$ cat config.mk
export PLATFORM = ihp-sg13g2
export DESIGN_NAME = memory_access_stage_flat
export DESIGN_NICKNAME = d
export VERILOG_FILES = /design/src/rtl/memory_access_stage_pkg.sv /design/src/rtl/memory_access_stage_if.sv /design/src/rtl/memory_access_stage_load_aligner.sv /design/src/rtl/memory_access_stage.sv /design/src/flat_wrapper.sv
export SDC_FILE = /design/constraint.sdc
export NUM_CORES = 1
export LEC_CHECK = 0
export ABC_AREA = 1
export ABC_CLOCK_PERIOD_IN_PS = 2700
export BUFFER_PORTS_ARGS = -buffer_cell sg13g2_buf_2
export CORE_ASPECT_RATIO = 1.4
export CORE_MARGIN = 20
export CORE_UTILIZATION = 46
export DETAILED_ROUTE_END_ITERATION = 12
export GPL_ROUTABILITY_DRIVEN = 0
export GPL_TIMING_DRIVEN = 0
export HOLD_SLACK_MARGIN = 0.05
export PLACE_DENSITY = 0.89
export SYNTH_ARGS = -nofsm -noshare
export SYNTH_HDL_FRONTEND = slang
export SYNTH_HIERARCHICAL = 1
export SYNTH_SLANG_ARGS = --single-unit
$ cat constraint.sdc
create_clock -name clk -period 2.7 [get_ports clk]
set_clock_uncertainty 0.2 [all_clocks]
set_input_delay 0.135 -clock clk [delete_from_list [all_inputs] [get_ports clk]]
set_output_delay 0.135 -clock clk [all_outputs]
set_load 0.01 [all_outputs]
$ cat src/rtl/memory_access_stage_pkg.sv
// memory_access_stage_pkg: shared pipeline types for the memory-access stage
//   MemAccessWidth        - access size encoding (reserved code behaves as word)
//   RdCtrl                - {wEnable, rdAddr, isForwardable}
//   WriteBackStagePipeReg - MEM->WB pipe register contents
//   MemAccessState        - data-memory handshake FSM states
package memory_access_stage_pkg;
  typedef enum logic [1:0] {MEM_BYTE, MEM_HALF, MEM_WORD, MEM_RSVD} MemAccessWidth;
  typedef struct packed {
    logic       wEnable;
    logic [4:0] rdAddr;
    logic       isForwardable;
  } RdCtrl;
  typedef struct packed {
    logic [31:0] pc;
    logic [31:0] data;
    RdCtrl       rdCtrl;
  } WriteBackStagePipeReg;
  typedef enum logic [1:0] {IDLE, WAIT_GNT, WAIT_RESP} MemAccessState;
endpackage

$ cat src/rtl/memory_access_stage_if.sv
// memory_access_stage_if: data-memory req/gnt/rvalid bus
//   master (pipeline stage): drives dmem_req/we/addr/be/wdata, receives gnt/rvalid/rdata
//   slave  (memory):         the mirror image
interface memory_access_stage_if;
  logic        dmem_req;
  logic        dmem_we;
  logic [31:0] dmem_addr;
  logic [3:0]  dmem_be;
  logic [31:0] dmem_wdata;
  logic        dmem_gnt;
  logic        dmem_rvalid;
  logic [31:0] dmem_rdata;
  modport master (
    output dmem_req, dmem_we, dmem_addr, dmem_be, dmem_wdata,
    input  dmem_gnt, dmem_rvalid, dmem_rdata
  );
  modport slave (
    input  dmem_req, dmem_we, dmem_addr, dmem_be, dmem_wdata,
    output dmem_gnt, dmem_rvalid, dmem_rdata
  );
endinterface

$ cat src/rtl/memory_access_stage_load_aligner.sv
// memory_access_stage_load_aligner: extracts the addressed byte/half from a load word
//   rdata      - raw 32-bit word from data memory
//   offset     - address bits [1:0] selecting the lane
//   width      - access size
//   isUnsigned - zero-extend instead of sign-extend
//   data       - extended 32-bit result (word and reserved sizes pass through)
module memory_access_stage_load_aligner
  import memory_access_stage_pkg::*;
(
  input  logic [31:0]   rdata,
  input  logic [1:0]    offset,
  input  MemAccessWidth width,
  input  logic          isUnsigned,
  output logic [31:0]   data
);
  logic [7:0]  byteLane;
  logic [15:0] halfLane;
  assign byteLane = rdata[{offset, 3'b000} +: 8];
  assign halfLane = offset[1] ? rdata[31:16] : rdata[15:0];
  assign data = width == MEM_BYTE ? {{24{byteLane[7] & ~isUnsigned}}, byteLane}
              : width == MEM_HALF ? {{16{halfLane[15] & ~isUnsigned}}, halfLane}
              : rdata;
endmodule

$ cat src/rtl/memory_access_stage.sv
// memory_access_stage: MEM pipeline stage - data-memory access, load extraction, WB pipe register
//   clk, rst            - falling-edge pipeline clock, asynchronous active-low reset
//   ex_*                - registered execute-stage result for the instruction in MEM
//   dmem                - data-memory bus (req/gnt/rvalid), master side
//   mem_stall           - hold upstream registers while an access is outstanding
//   mem_bypass_data     - forwarding path (ALU result)
//   wb_pc/data/rd_ctrl  - write-back pipe register
//   misalign_exc/addr   - misaligned-access trap pulse and faulting address
// Optional feature: define MISALIGN_TRAP_EN to trap misaligned half/word accesses.
module memory_access_stage
  import memory_access_stage_pkg::*;
(
  input  logic                  clk,
  input  logic                  rst,
  input  logic [31:0]           ex_pc,
  input  logic [31:0]           ex_alu_result,
  input  logic [31:0]           ex_wdata,
  input  MemAccessWidth         ex_width,
  input  RdCtrl                 ex_rd_ctrl,
  input  logic                  ex_is_load,
  input  logic                  ex_is_store,
  input  logic                  ex_is_load_unsigned,
  memory_access_stage_if.master dmem,
  output logic                  mem_stall,
  output logic [31:0]           mem_bypass_data,
  output logic [31:0]           wb_pc,
  output logic [31:0]           wb_data,
  output RdCtrl                 wb_rd_ctrl,
  output logic                  misalign_exc,
  output logic [31:0]           misalign_addr
);
  MemAccessState        state;
  WriteBackStagePipeReg wbReg;
  logic                 access, misaligned, req, done;
  logic [1:0]           offset;
  logic [3:0]           storeBe;
  logic [31:0]          storeData, loadData;
  assign access = ex_is_load | ex_is_store;
  assign offset = ex_alu_result[1:0];
`ifdef MISALIGN_TRAP_EN
  assign misaligned = access & (ex_width == MEM_HALF ? offset[0] : (ex_width != MEM_BYTE) & (offset != 2'b00));
`else
  assign misaligned = 1'b0;
`endif
  // rst gates the request so nothing reaches memory while the stage is held in reset
  assign req       = rst & access & ~misaligned & (state != WAIT_RESP);
  assign done      = misaligned | ((state == WAIT_RESP) & dmem.dmem_rvalid) | (req & dmem.dmem_gnt & ex_is_store);
  assign mem_stall = rst & access & ~done;
  assign storeBe = ex_width == MEM_BYTE ? 4'b0001 << offset
                 : ex_width == MEM_HALF ? (offset[1] ? 4'b1100 : 4'b0011)
                 : 4'b1111;
  assign storeData = ex_width == MEM_BYTE ? {4{ex_wdata[7:0]}}
                   : ex_width == MEM_HALF ? {2{ex_wdata[15:0]}}
                   : ex_wdata;
  assign dmem.dmem_req   = req;
  assign dmem.dmem_we    = ex_is_store;
  assign dmem.dmem_addr  = {ex_alu_result[31:2], 2'b00};
  assign dmem.dmem_be    = (req & ex_is_store) ? storeBe : 4'b0000;
  assign dmem.dmem_wdata = storeData;
  assign mem_bypass_data = ex_alu_result;
  memory_access_stage_load_aligner loadAligner (
    .rdata      (dmem.dmem_rdata),
    .offset     (offset),
    .width      (ex_width),
    .isUnsigned (ex_is_load_unsigned),
    .data       (loadData)
  );
  // Stalled cycles, stores and trapped accesses all register a bubble (wEnable=0)
  always_ff @(negedge clk or negedge rst)
    if (!rst) begin
      state <= IDLE;
      wbReg <= '0;
    end else begin
      state <= state == WAIT_RESP ? (dmem.dmem_rvalid ? IDLE : WAIT_RESP)
             : !req ? IDLE
             : !dmem.dmem_gnt ? WAIT_GNT
             : ex_is_load ? WAIT_RESP : IDLE;
      wbReg.pc                   <= ex_pc;
      wbReg.data                 <= ex_is_load ? loadData : ex_alu_result;
      wbReg.rdCtrl.wEnable       <= ex_rd_ctrl.wEnable & ~mem_stall & ~ex_is_store & ~misaligned;
      wbReg.rdCtrl.rdAddr        <= ex_rd_ctrl.rdAddr;
      wbReg.rdCtrl.isForwardable <= ex_rd_ctrl.isForwardable;
    end
  assign wb_pc      = wbReg.pc;
  assign wb_data    = wbReg.data;
  assign wb_rd_ctrl = wbReg.rdCtrl;
`ifdef MISALIGN_TRAP_EN
  always_ff @(negedge clk or negedge rst)
    if (!rst) begin
      misalign_exc  <= 1'b0;
      misalign_addr <= '0;
    end else begin
      misalign_exc  <= misaligned;
      misalign_addr <= misaligned ? ex_alu_result : misalign_addr;
    end
`else
  assign misalign_exc  = 1'b0;
  assign misalign_addr = '0;
`endif
endmodule
$ cat src/flat_wrapper.sv
// flat-port wrapper written by rule: the top's interface ports become plain ports
module memory_access_stage_flat import memory_access_stage_pkg::*;
  (clk, rst, ex_pc, ex_alu_result, ex_wdata, ex_width, ex_rd_ctrl, ex_is_load, ex_is_store, ex_is_load_unsigned, mem_stall, mem_bypass_data, wb_pc, wb_data, wb_rd_ctrl, misalign_exc, misalign_addr, dmem_dmem_req, dmem_dmem_we, dmem_dmem_addr, dmem_dmem_be, dmem_dmem_wdata, dmem_dmem_gnt, dmem_dmem_rvalid, dmem_dmem_rdata);
  memory_access_stage_if dmem_i ();
  input  logic clk;
  input  logic rst;
  input  logic [31:0] ex_pc;
  input  logic [31:0] ex_alu_result;
  input  logic [31:0] ex_wdata;
  input  MemAccessWidth ex_width;
  input  RdCtrl ex_rd_ctrl;
  input  logic ex_is_load;
  input  logic ex_is_store;
  input  logic ex_is_load_unsigned;
  output logic mem_stall;
  output logic [31:0] mem_bypass_data;
  output logic [31:0] wb_pc;
  output logic [31:0] wb_data;
  output RdCtrl wb_rd_ctrl;
  output logic misalign_exc;
  output logic [31:0] misalign_addr;
  output wire logic [$bits(dmem_i.dmem_req)-1:0] dmem_dmem_req;
  output wire logic [$bits(dmem_i.dmem_we)-1:0] dmem_dmem_we;
  output wire logic [$bits(dmem_i.dmem_addr)-1:0] dmem_dmem_addr;
  output wire logic [$bits(dmem_i.dmem_be)-1:0] dmem_dmem_be;
  output wire logic [$bits(dmem_i.dmem_wdata)-1:0] dmem_dmem_wdata;
  input wire logic [$bits(dmem_i.dmem_gnt)-1:0] dmem_dmem_gnt;
  input wire logic [$bits(dmem_i.dmem_rvalid)-1:0] dmem_dmem_rvalid;
  input wire logic [$bits(dmem_i.dmem_rdata)-1:0] dmem_dmem_rdata;
  assign dmem_dmem_req = dmem_i.dmem_req;
  assign dmem_dmem_we = dmem_i.dmem_we;
  assign dmem_dmem_addr = dmem_i.dmem_addr;
  assign dmem_dmem_be = dmem_i.dmem_be;
  assign dmem_dmem_wdata = dmem_i.dmem_wdata;
  assign dmem_i.dmem_gnt = dmem_dmem_gnt;
  assign dmem_i.dmem_rvalid = dmem_dmem_rvalid;
  assign dmem_i.dmem_rdata = dmem_dmem_rdata;
  memory_access_stage u_core (.clk(clk), .rst(rst), .ex_pc(ex_pc), .ex_alu_result(ex_alu_result), .ex_wdata(ex_wdata), .ex_width(ex_width), .ex_rd_ctrl(ex_rd_ctrl), .ex_is_load(ex_is_load), .ex_is_store(ex_is_store), .ex_is_load_unsigned(ex_is_load_unsigned), .dmem(dmem_i), .mem_stall(mem_stall), .mem_bypass_data(mem_bypass_data), .wb_pc(wb_pc), .wb_data(wb_data), .wb_rd_ctrl(wb_rd_ctrl), .misalign_exc(misalign_exc), .misalign_addr(misalign_addr));
endmodule
==> results.sh, run 1 <==
export IMPL_die_area_sq_mm=0.02758
export IMPL_hpwl_mm=22.98
export IMPL_status="finished, violations left"
export IMPL_clock_latency_ns=0.31
export IMPL_ys_seq_area_frac=0.4924
export IMPL_ys_warn_count=5
export IMPL_drv_fanout=1
export IMPL_reg2reg_to="u_core/wb_rd_ctrl[6]$_DFF_NN0_"
export IMPL_power_leakage_nw=337.9
export IMPL_drive_gt1_frac=0.3917
export IMPL_critPathCapture="u_core/wb_data[19]$_DFF_NN0_"
export IMPL_place_area_sq_mm=0.01061
export IMPL_via_count=5644
export IMPL_grt_first_pass_wirelength_mm=47.36
export IMPL_avgViaCountPerCell=5.879
export IMPL_clock_path_buffers=2
export IMPL_grt_use_total=0.1636
export IMPL_n_fill_cell=527
export IMPL_ff2ff_setup_slack_ns=1.80
export IMPL_fin_cells=960
export IMPL_drtIter0Drc=764
export IMPL_finalSetupTns_ns=-0.02311
export IMPL_die_h_microns=188.7
export IMPL_slew_headroom=0.8896
export IMPL_cp_startpoint="ex_alu_result[1]"
export IMPL_ys_ff_latch=73
export IMPL_cts_sinks=73
export IMPL_fin_nets=1099
export IMPL_finalWorstSetupSlack_ns=-0.01821
export IMPL_start_util=0.4788
export IMPL_dr_wl_metal3_mm=15.90
export IMPL_clk_pin_slew_ns=0.04
export IMPL_synth_comb_area_leader="buffers and inverters"
export IMPL_crit_type="in -> reg"
export IMPL_syn_area_per_cell_sq_um=15.16
export IMPL_synth_xor_area_frac=0
export IMPL_cp_max_fo=8
export IMPL_cp_num_cells=11
export IMPL_rows=38
export IMPL_wire_per_inst_microns=35.98
export IMPL_root_buffer="buf_8"
export IMPL_first_pass_iters=5
export IMPL_grt_max_degree=17
export IMPL_crit_path_max_incr_delay_ns=0.17
export IMPL_end_kind="flop"
export IMPL_core_sq_mm=0.01517
export IMPL_io_buffers=314
export IMPL_syn_to_final_growth_pct=63.30
export IMPL_antenna_found_initial=0
export IMPL_r2r_cells=7
export IMPL_p_per_area_mw_per_mm2=313.6
export IMPL_finalMaxSlewViolations=0
export IMPL_violations="fanout limit, setup timing"
export IMPL_io_pins=351
export IMPL_n_tap_cell=0
export IMPL_worstMarginPinSlew_ns=0.2768
export IMPL_hold_class="reg -> reg"
export IMPL_antenna_cells=0
export IMPL_hold_viol_final=0
export IMPL_fin_area_sq_mm=0.01186
export IMPL_cp_data_required_time_ns=1.36
export IMPL_tritoncts="built"
export IMPL_wl_metal4_mm=3.625
export IMPL_rsz0062_at_grt="true"
export IMPL_yosys_area_share_simple=0.1526
export IMPL_grt_pass1_vias=5274
export IMPL_drt_metal2_wl_mm=14.85
export IMPL_syn_area_sq_mm=0.007263
export IMPL_setup_viol=2
export IMPL_cp_num_buf_inv=6
export IMPL_grt_overflow_total=0
export IMPL_place_inst=861
export IMPL_fp_dieW_microns=146.2
export IMPL_synthCells=479
export IMPL_crit_family="buffers and inverters"
export IMPL_cts_htree_levels=4
export IMPL_ant_nets=0
export IMPL_cp_slowest_cell="buf_1"
export IMPL_drc=0
export IMPL_yosysUniqueCellTypes=22
export IMPL_cp_cell_sequence="buf_2 -> inv_4 -> buf_1 -> nand2_1 -> nand3_1 -> nand4_1 -> buf_4 -> buf_8 -> buf_2 -> nand3_1 -> mux2_1"
export IMPL_cp_arrival_ns=1.38
export IMPL_ir_drop_v=0.005274
export IMPL_cts_buffers=17
export IMPL_r2r_start="u_core/state[0]$_DFF_NN0_"
export IMPL_maxCapViolCount=0
export IMPL_muxShareOfSynthArea=0.09493
export IMPL_finalWirelength_mm=34.54
export IMPL_critPathLaunchType="input pin"
export IMPL_synth_compound_area_frac=0.08494
==> sequential cells by signal, indices dropped and copies added, names as in the netlist <==
signal	count
u_core/state	2
u_core/wb_rd_ctrl	7
u_core/wb_pc	32
u_core/wb_data	32
==> cell usage in the layout (no fill, tap or decap) <==
cell / n
a21oi_1: 27
nand2_2: 3
inv_2: 1
buf_1: 135
nor2_1: 11
inv_1: 109
buf_4: 8
nor2b_2: 3
nand4_1: 1
nor2b_1: 2
nor3_1: 2
buf_8: 6
tielo: 35
or2_1: 1
nor2_2: 3
dfrbpq_1: 73
inv_4: 2
nand2_1: 74
buf_2: 332
nand2b_1: 2
nor3_2: 2
mux2_1: 38
o21ai_1: 41
buf_16: 16
nand3_1: 33
==> worst reg2reg max path, delay by kind of cell (launching register included) <==
kind                   cells  stage delay (ns)
buffers and inverters      2             0.13
and+or+nand+nor            5             0.28
DFF                        1             0.18
==> worst min-delay path by stage <==
stage	start	to	cells past startpoint
2_1_floorplan	u_core/state[1]$_DFF_NN0_	u_core/state[1]$_DFF_NN0_	2
3_3_place_gp	u_core/state[1]$_DFF_NN0_	u_core/state[1]$_DFF_NN0_	2
3_5_place_dp	u_core/state[1]$_DFF_NN0_	u_core/state[1]$_DFF_NN0_	2
4_1_cts	u_core/state[1]$_DFF_NN0_	u_core/state[1]$_DFF_NN0_	2
5_1_grt	u_core/state[1]$_DFF_NN0_	u_core/state[1]$_DFF_NN0_	3
6_report	u_core/state[1]$_DFF_NN0_	u_core/state[1]$_DFF_NN0_	3
==> where the power goes <==
group          internal (mW)  switching, mW
sequential              1.51         0.0186
combinational          0.240          0.289
clock                  0.983          0.674
total                   2.74          0.981
==> repair_timing <==
item,4_1_cts,5_1_grt
hold buffers,0,0
endpoints found under the hold margin,0,0
setup buffers,1,2
endpoints found under the setup margin,20,28
pin swaps,4,6
gates resized for setup,5,9
==> Yosys cell counts (all sizes together) <==
library cell | number | area share
mux2 | 38 | 0.095
nand4 | 1 | 0.0015
nand2b | 2 | 0.0025
inv | 33 | 0.026
dfrbpq | 73 | 0.49
nor3 | 4 | 0.0050
nand3 | 33 | 0.041
o21ai | 41 | 0.051
nor2b | 5 | 0.0077
nor2 | 14 | 0.015
tielo | 1 | 0.0010
buf | 129 | 0.15
a21oi | 27 | 0.034
or2 | 1 | 0.0012
nand2 | 77 | 0.078
==> final cells by class <==
cell class,instances,area [sq um],area share
Clock inverter,80,435.5,0.03671
Sequential cell,73,3576,0.3015
Timing Repair Buffer,351,3152,0.2657
Buffer,129,1074,0.09056
Multi-Input combinational cell,243,2433,0.2051
Clock buffer,17,749.3,0.06318
Inverter,32,186.9,0.01576
Tie cell,35,254.0,0.02142
==> cell families (layout without fill, tap and decap cells) <==
group,count (synthesis),in the layout
buffers and inverters,162,609
and+or+nand+nor,137,137
DFF,73,73
AOI/OAI and AO/OA,68,68
muxes,38,38
other,1,35
==> metal layers <==
layer,vias to the layer above,global-route usage,share of wire
Metal1,2425,-,-
Metal2,2686,0.3934,0.43
Metal3,502,0.2589,0.46
Metal4,31,0.01985,0.10
Metal5,-,0,0.0049
==> per-stage QoR <==
stage,hold slack [ns],utilization,power [mW],worst slack (ns)
global placement,0.1552,0.6829,2.112,-0.3457
detailed placement,0.1518,0.6992,2.137,-0.3248
floorplan,0.1273,-,1.865,0.2841
CTS,0.1319,0.7786,3.654,0.0009230
finish,0.2125,0.7819,3.720,-0.01821
global route,0.2395,0.7819,3.827,-0.005611
No activity file was read; power rests on OpenSTA's default activity.
==> run 2, diff against run 1 <==
Settings changed: PLACE_DENSITY 0.89 to 0.93.
==> run 2 against run 1 <==
  * The run still ends with fanout limit, setup timing unresolved
  * Final area is 1.4% higher
  * Flip-flop and latch count is the same
  * Critical endpoint is now u_core/wb_data[7]$_DFF_NN0_
  * Global-route usage grew 1.9 points
  * Cell count grew 1.4%
==> results.sh, run 2 (synthesis results as in run 1) <==
export IMPL_grt_pass1_vias=5671
export IMPL_die_h_microns=188.7
export IMPL_avgViaCountPerCell=6.257
export IMPL_n_tap_cell=0
export IMPL_mostFrequentLayoutCells="332 x buf_2, 146 x buf_1, 109 x inv_1"
export IMPL_crit_path_max_incr_delay_ns=0.17
export IMPL_status="finished, violations left"
export IMPL_layout_commonest_cell="buf_2"
export IMPL_cp_cell_sequence="buf_4 -> inv_4 -> buf_2 -> nand2_2 -> nand3_1 -> buf_1 -> buf_1 -> buf_1 -> buf_1 -> buf_1 -> buf_1 -> nand3_1 -> o21ai_1 -> mux2_1"
export IMPL_cp_arrival_ns=1.41
export IMPL_root_buffer="buf_8"
export IMPL_start_util=0.4788
export IMPL_maxCapViolCount=0
export IMPL_drtIter0Drc=742
export IMPL_hpwl_mm=24.78
export IMPL_setup_viol=9
export IMPL_clock_latency_ns=0.32
export IMPL_clk_pin_slew_ns=0.05
export IMPL_clock_path_buffers=2
export IMPL_crit_family="buffers and inverters"
export IMPL_io_pins=351
export IMPL_antenna_found_initial=0
export IMPL_grt_first_pass_wirelength_mm=52.37
export IMPL_slew_headroom=0.8732
export IMPL_grt_use_total=0.1830
export IMPL_core_sq_mm=0.01517
export IMPL_drv_fanout=1
export IMPL_dr_wl_metal3_mm=17.71
export IMPL_violations="fanout limit, setup timing"
export IMPL_swShare=0.2767
export IMPL_grt_overflow_total=0
export IMPL_cts_sinks=73
export IMPL_fp_dieW_microns=146.2
export IMPL_comb_power_share=0.149
export IMPL_tritoncts="built"
export IMPL_rsz0062_at_grt="true"
export IMPL_seq_power_share=0.405
export IMPL_p_switching_mw=1.050
export IMPL_die_area_sq_mm=0.02758
export IMPL_finalMaxSlewViolations=0
export IMPL_cp_slowest_cell="nand3_1"
export IMPL_syn_to_final_growth_pct=65.55
export IMPL_finalWirelength_mm=39.29
export IMPL_cp_max_fo=8
export IMPL_cp_num_buf_inv=9
export IMPL_hold_class="reg -> reg"
export IMPL_cp_data_required_time_ns=1.34
export IMPL_finalPower_mw=3.795
export IMPL_antenna_cells=0
export IMPL_drt_metal2_wl_mm=15.12
export IMPL_via_count=6088
export IMPL_ant_nets=0
export IMPL_finalWorstSetupSlack_ns=-0.06890
export IMPL_critPathLaunchType="input pin"
export IMPL_seq_area_sq_mm=0.003576
export IMPL_worst_hold_slack_ns=0.2595
export IMPL_wire_per_inst_microns=40.38
export IMPL_fin_cells=973
export IMPL_end_kind="flop"
export IMPL_worstMarginPinSlew_ns=0.3180
export IMPL_fin_nets=1112
export IMPL_hold_viol_final=0
export IMPL_dp_slack_ns=-0.3698
export IMPL_wl_metal4_mm=6.250
export IMPL_ir_drop_v=0.004578
export IMPL_p_per_area_mw_per_mm2=315.6
export IMPL_drc=0
export IMPL_pwr_share_clk=0.446
export IMPL_first_pass_iters=5
export IMPL_drive_gt1_frac=0.3926
export IMPL_cts_buffers=17
export IMPL_place_inst=861
export IMPL_p_int_mw=2.745
export IMPL_worst_path_most_repeated_cell="buf_1"
export IMPL_power_leakage_nw=339.1
export IMPL_rows=38
export IMPL_n_fill_cell=470
export IMPL_io_buffers=314
export IMPL_cts_htree_levels=4
export IMPL_crit_type="in -> reg"
export IMPL_grt_max_degree=17
export IMPL_multi_input_area_sq_mm=0.002448
[run 2: through the flow]
step           instance area (sq um)  setup TNS [ns]  utilization
2_1_floorplan                   7510               0            -
3_3_place_gp                   10360          -5.406       0.6829
3_5_place_dp                   10610          -7.778       0.6992
4_1_cts                        11880               0       0.7835
5_1_grt                        12020         -0.2535       0.7927
6_report                       12020         -0.2734       0.7927
[run 2: final timing paths]
check / cells past startpoint / startpoint / end / slack [ns]
worst max-delay path: 14 / ex_alu_result[1] / u_core/wb_data[7]$_DFF_NN0_ / -0.07
max in group asynchronous: 4 / rst / u_core/wb_pc[1]$_DFF_NN0_ / 0.33
worst min register to register: 4 / u_core/state[0]$_DFF_NN0_ / u_core/state[1]$_DFF_NN0_ / 0.26
worst min-delay path: 4 / u_core/state[0]$_DFF_NN0_ / u_core/state[1]$_DFF_NN0_ / 0.26
worst max register to register: 5 / u_core/state[1]$_DFF_NN0_ / u_core/wb_rd_ctrl[6]$_DFF_NN0_ / 1.76
min in group asynchronous: 3 / rst / u_core/wb_pc[8]$_DFF_NN0_ / 1.44
[run 2: cell type report]
cell class,count,share of cell area
inverter,32,0.01554
clock inverter,80,0.03622
timing repair buffer,364,0.2745
tie,35,0.02113
buffer,129,0.08933
sequential,73,0.2974
clock buffer,17,0.06232
multi-input combinational,243,0.2036
[run 2: timing repair]
item / 4_1_cts / 5_1_grt
hold buffers: 0 / 0
endpoints found under the setup margin: 29 / 21
gates resized for setup: 13 / 13
pin swaps: 4 / 6
setup buffers: 8 / 9
gates cloned: 0 / 0
[run 2: routing by layer]
| metal | part of all wire | GRT usage |
|---|---|---|
| Metal4 | 0.16 | 0.05542 |
| Metal2 | 0.38 | 0.4169 |
| Metal5 | 0.0055 | 0 |
| Metal3 | 0.45 | 0.2818 |
[run 2: worst register-to-register path: stages (launching register included)]
cell	delay (ns)
dfrbpq_1	0.21
nand2_2	0.10
buf_1	0.09
nand3_1	0.07
nand2_2	0.07
nor2b_1	0.07
[run 2: power by group through the flow]
stage	Sequential [mW]	Clock [mW]	Combinational, mW
after floorplan	1.56	0.117	0.192
after global placement	1.54	0.117	0.456
after detailed placement	1.54	0.117	0.490
after CTS	1.54	1.64	0.530
after global routing	1.54	1.74	0.590
final	1.54	1.69	0.564
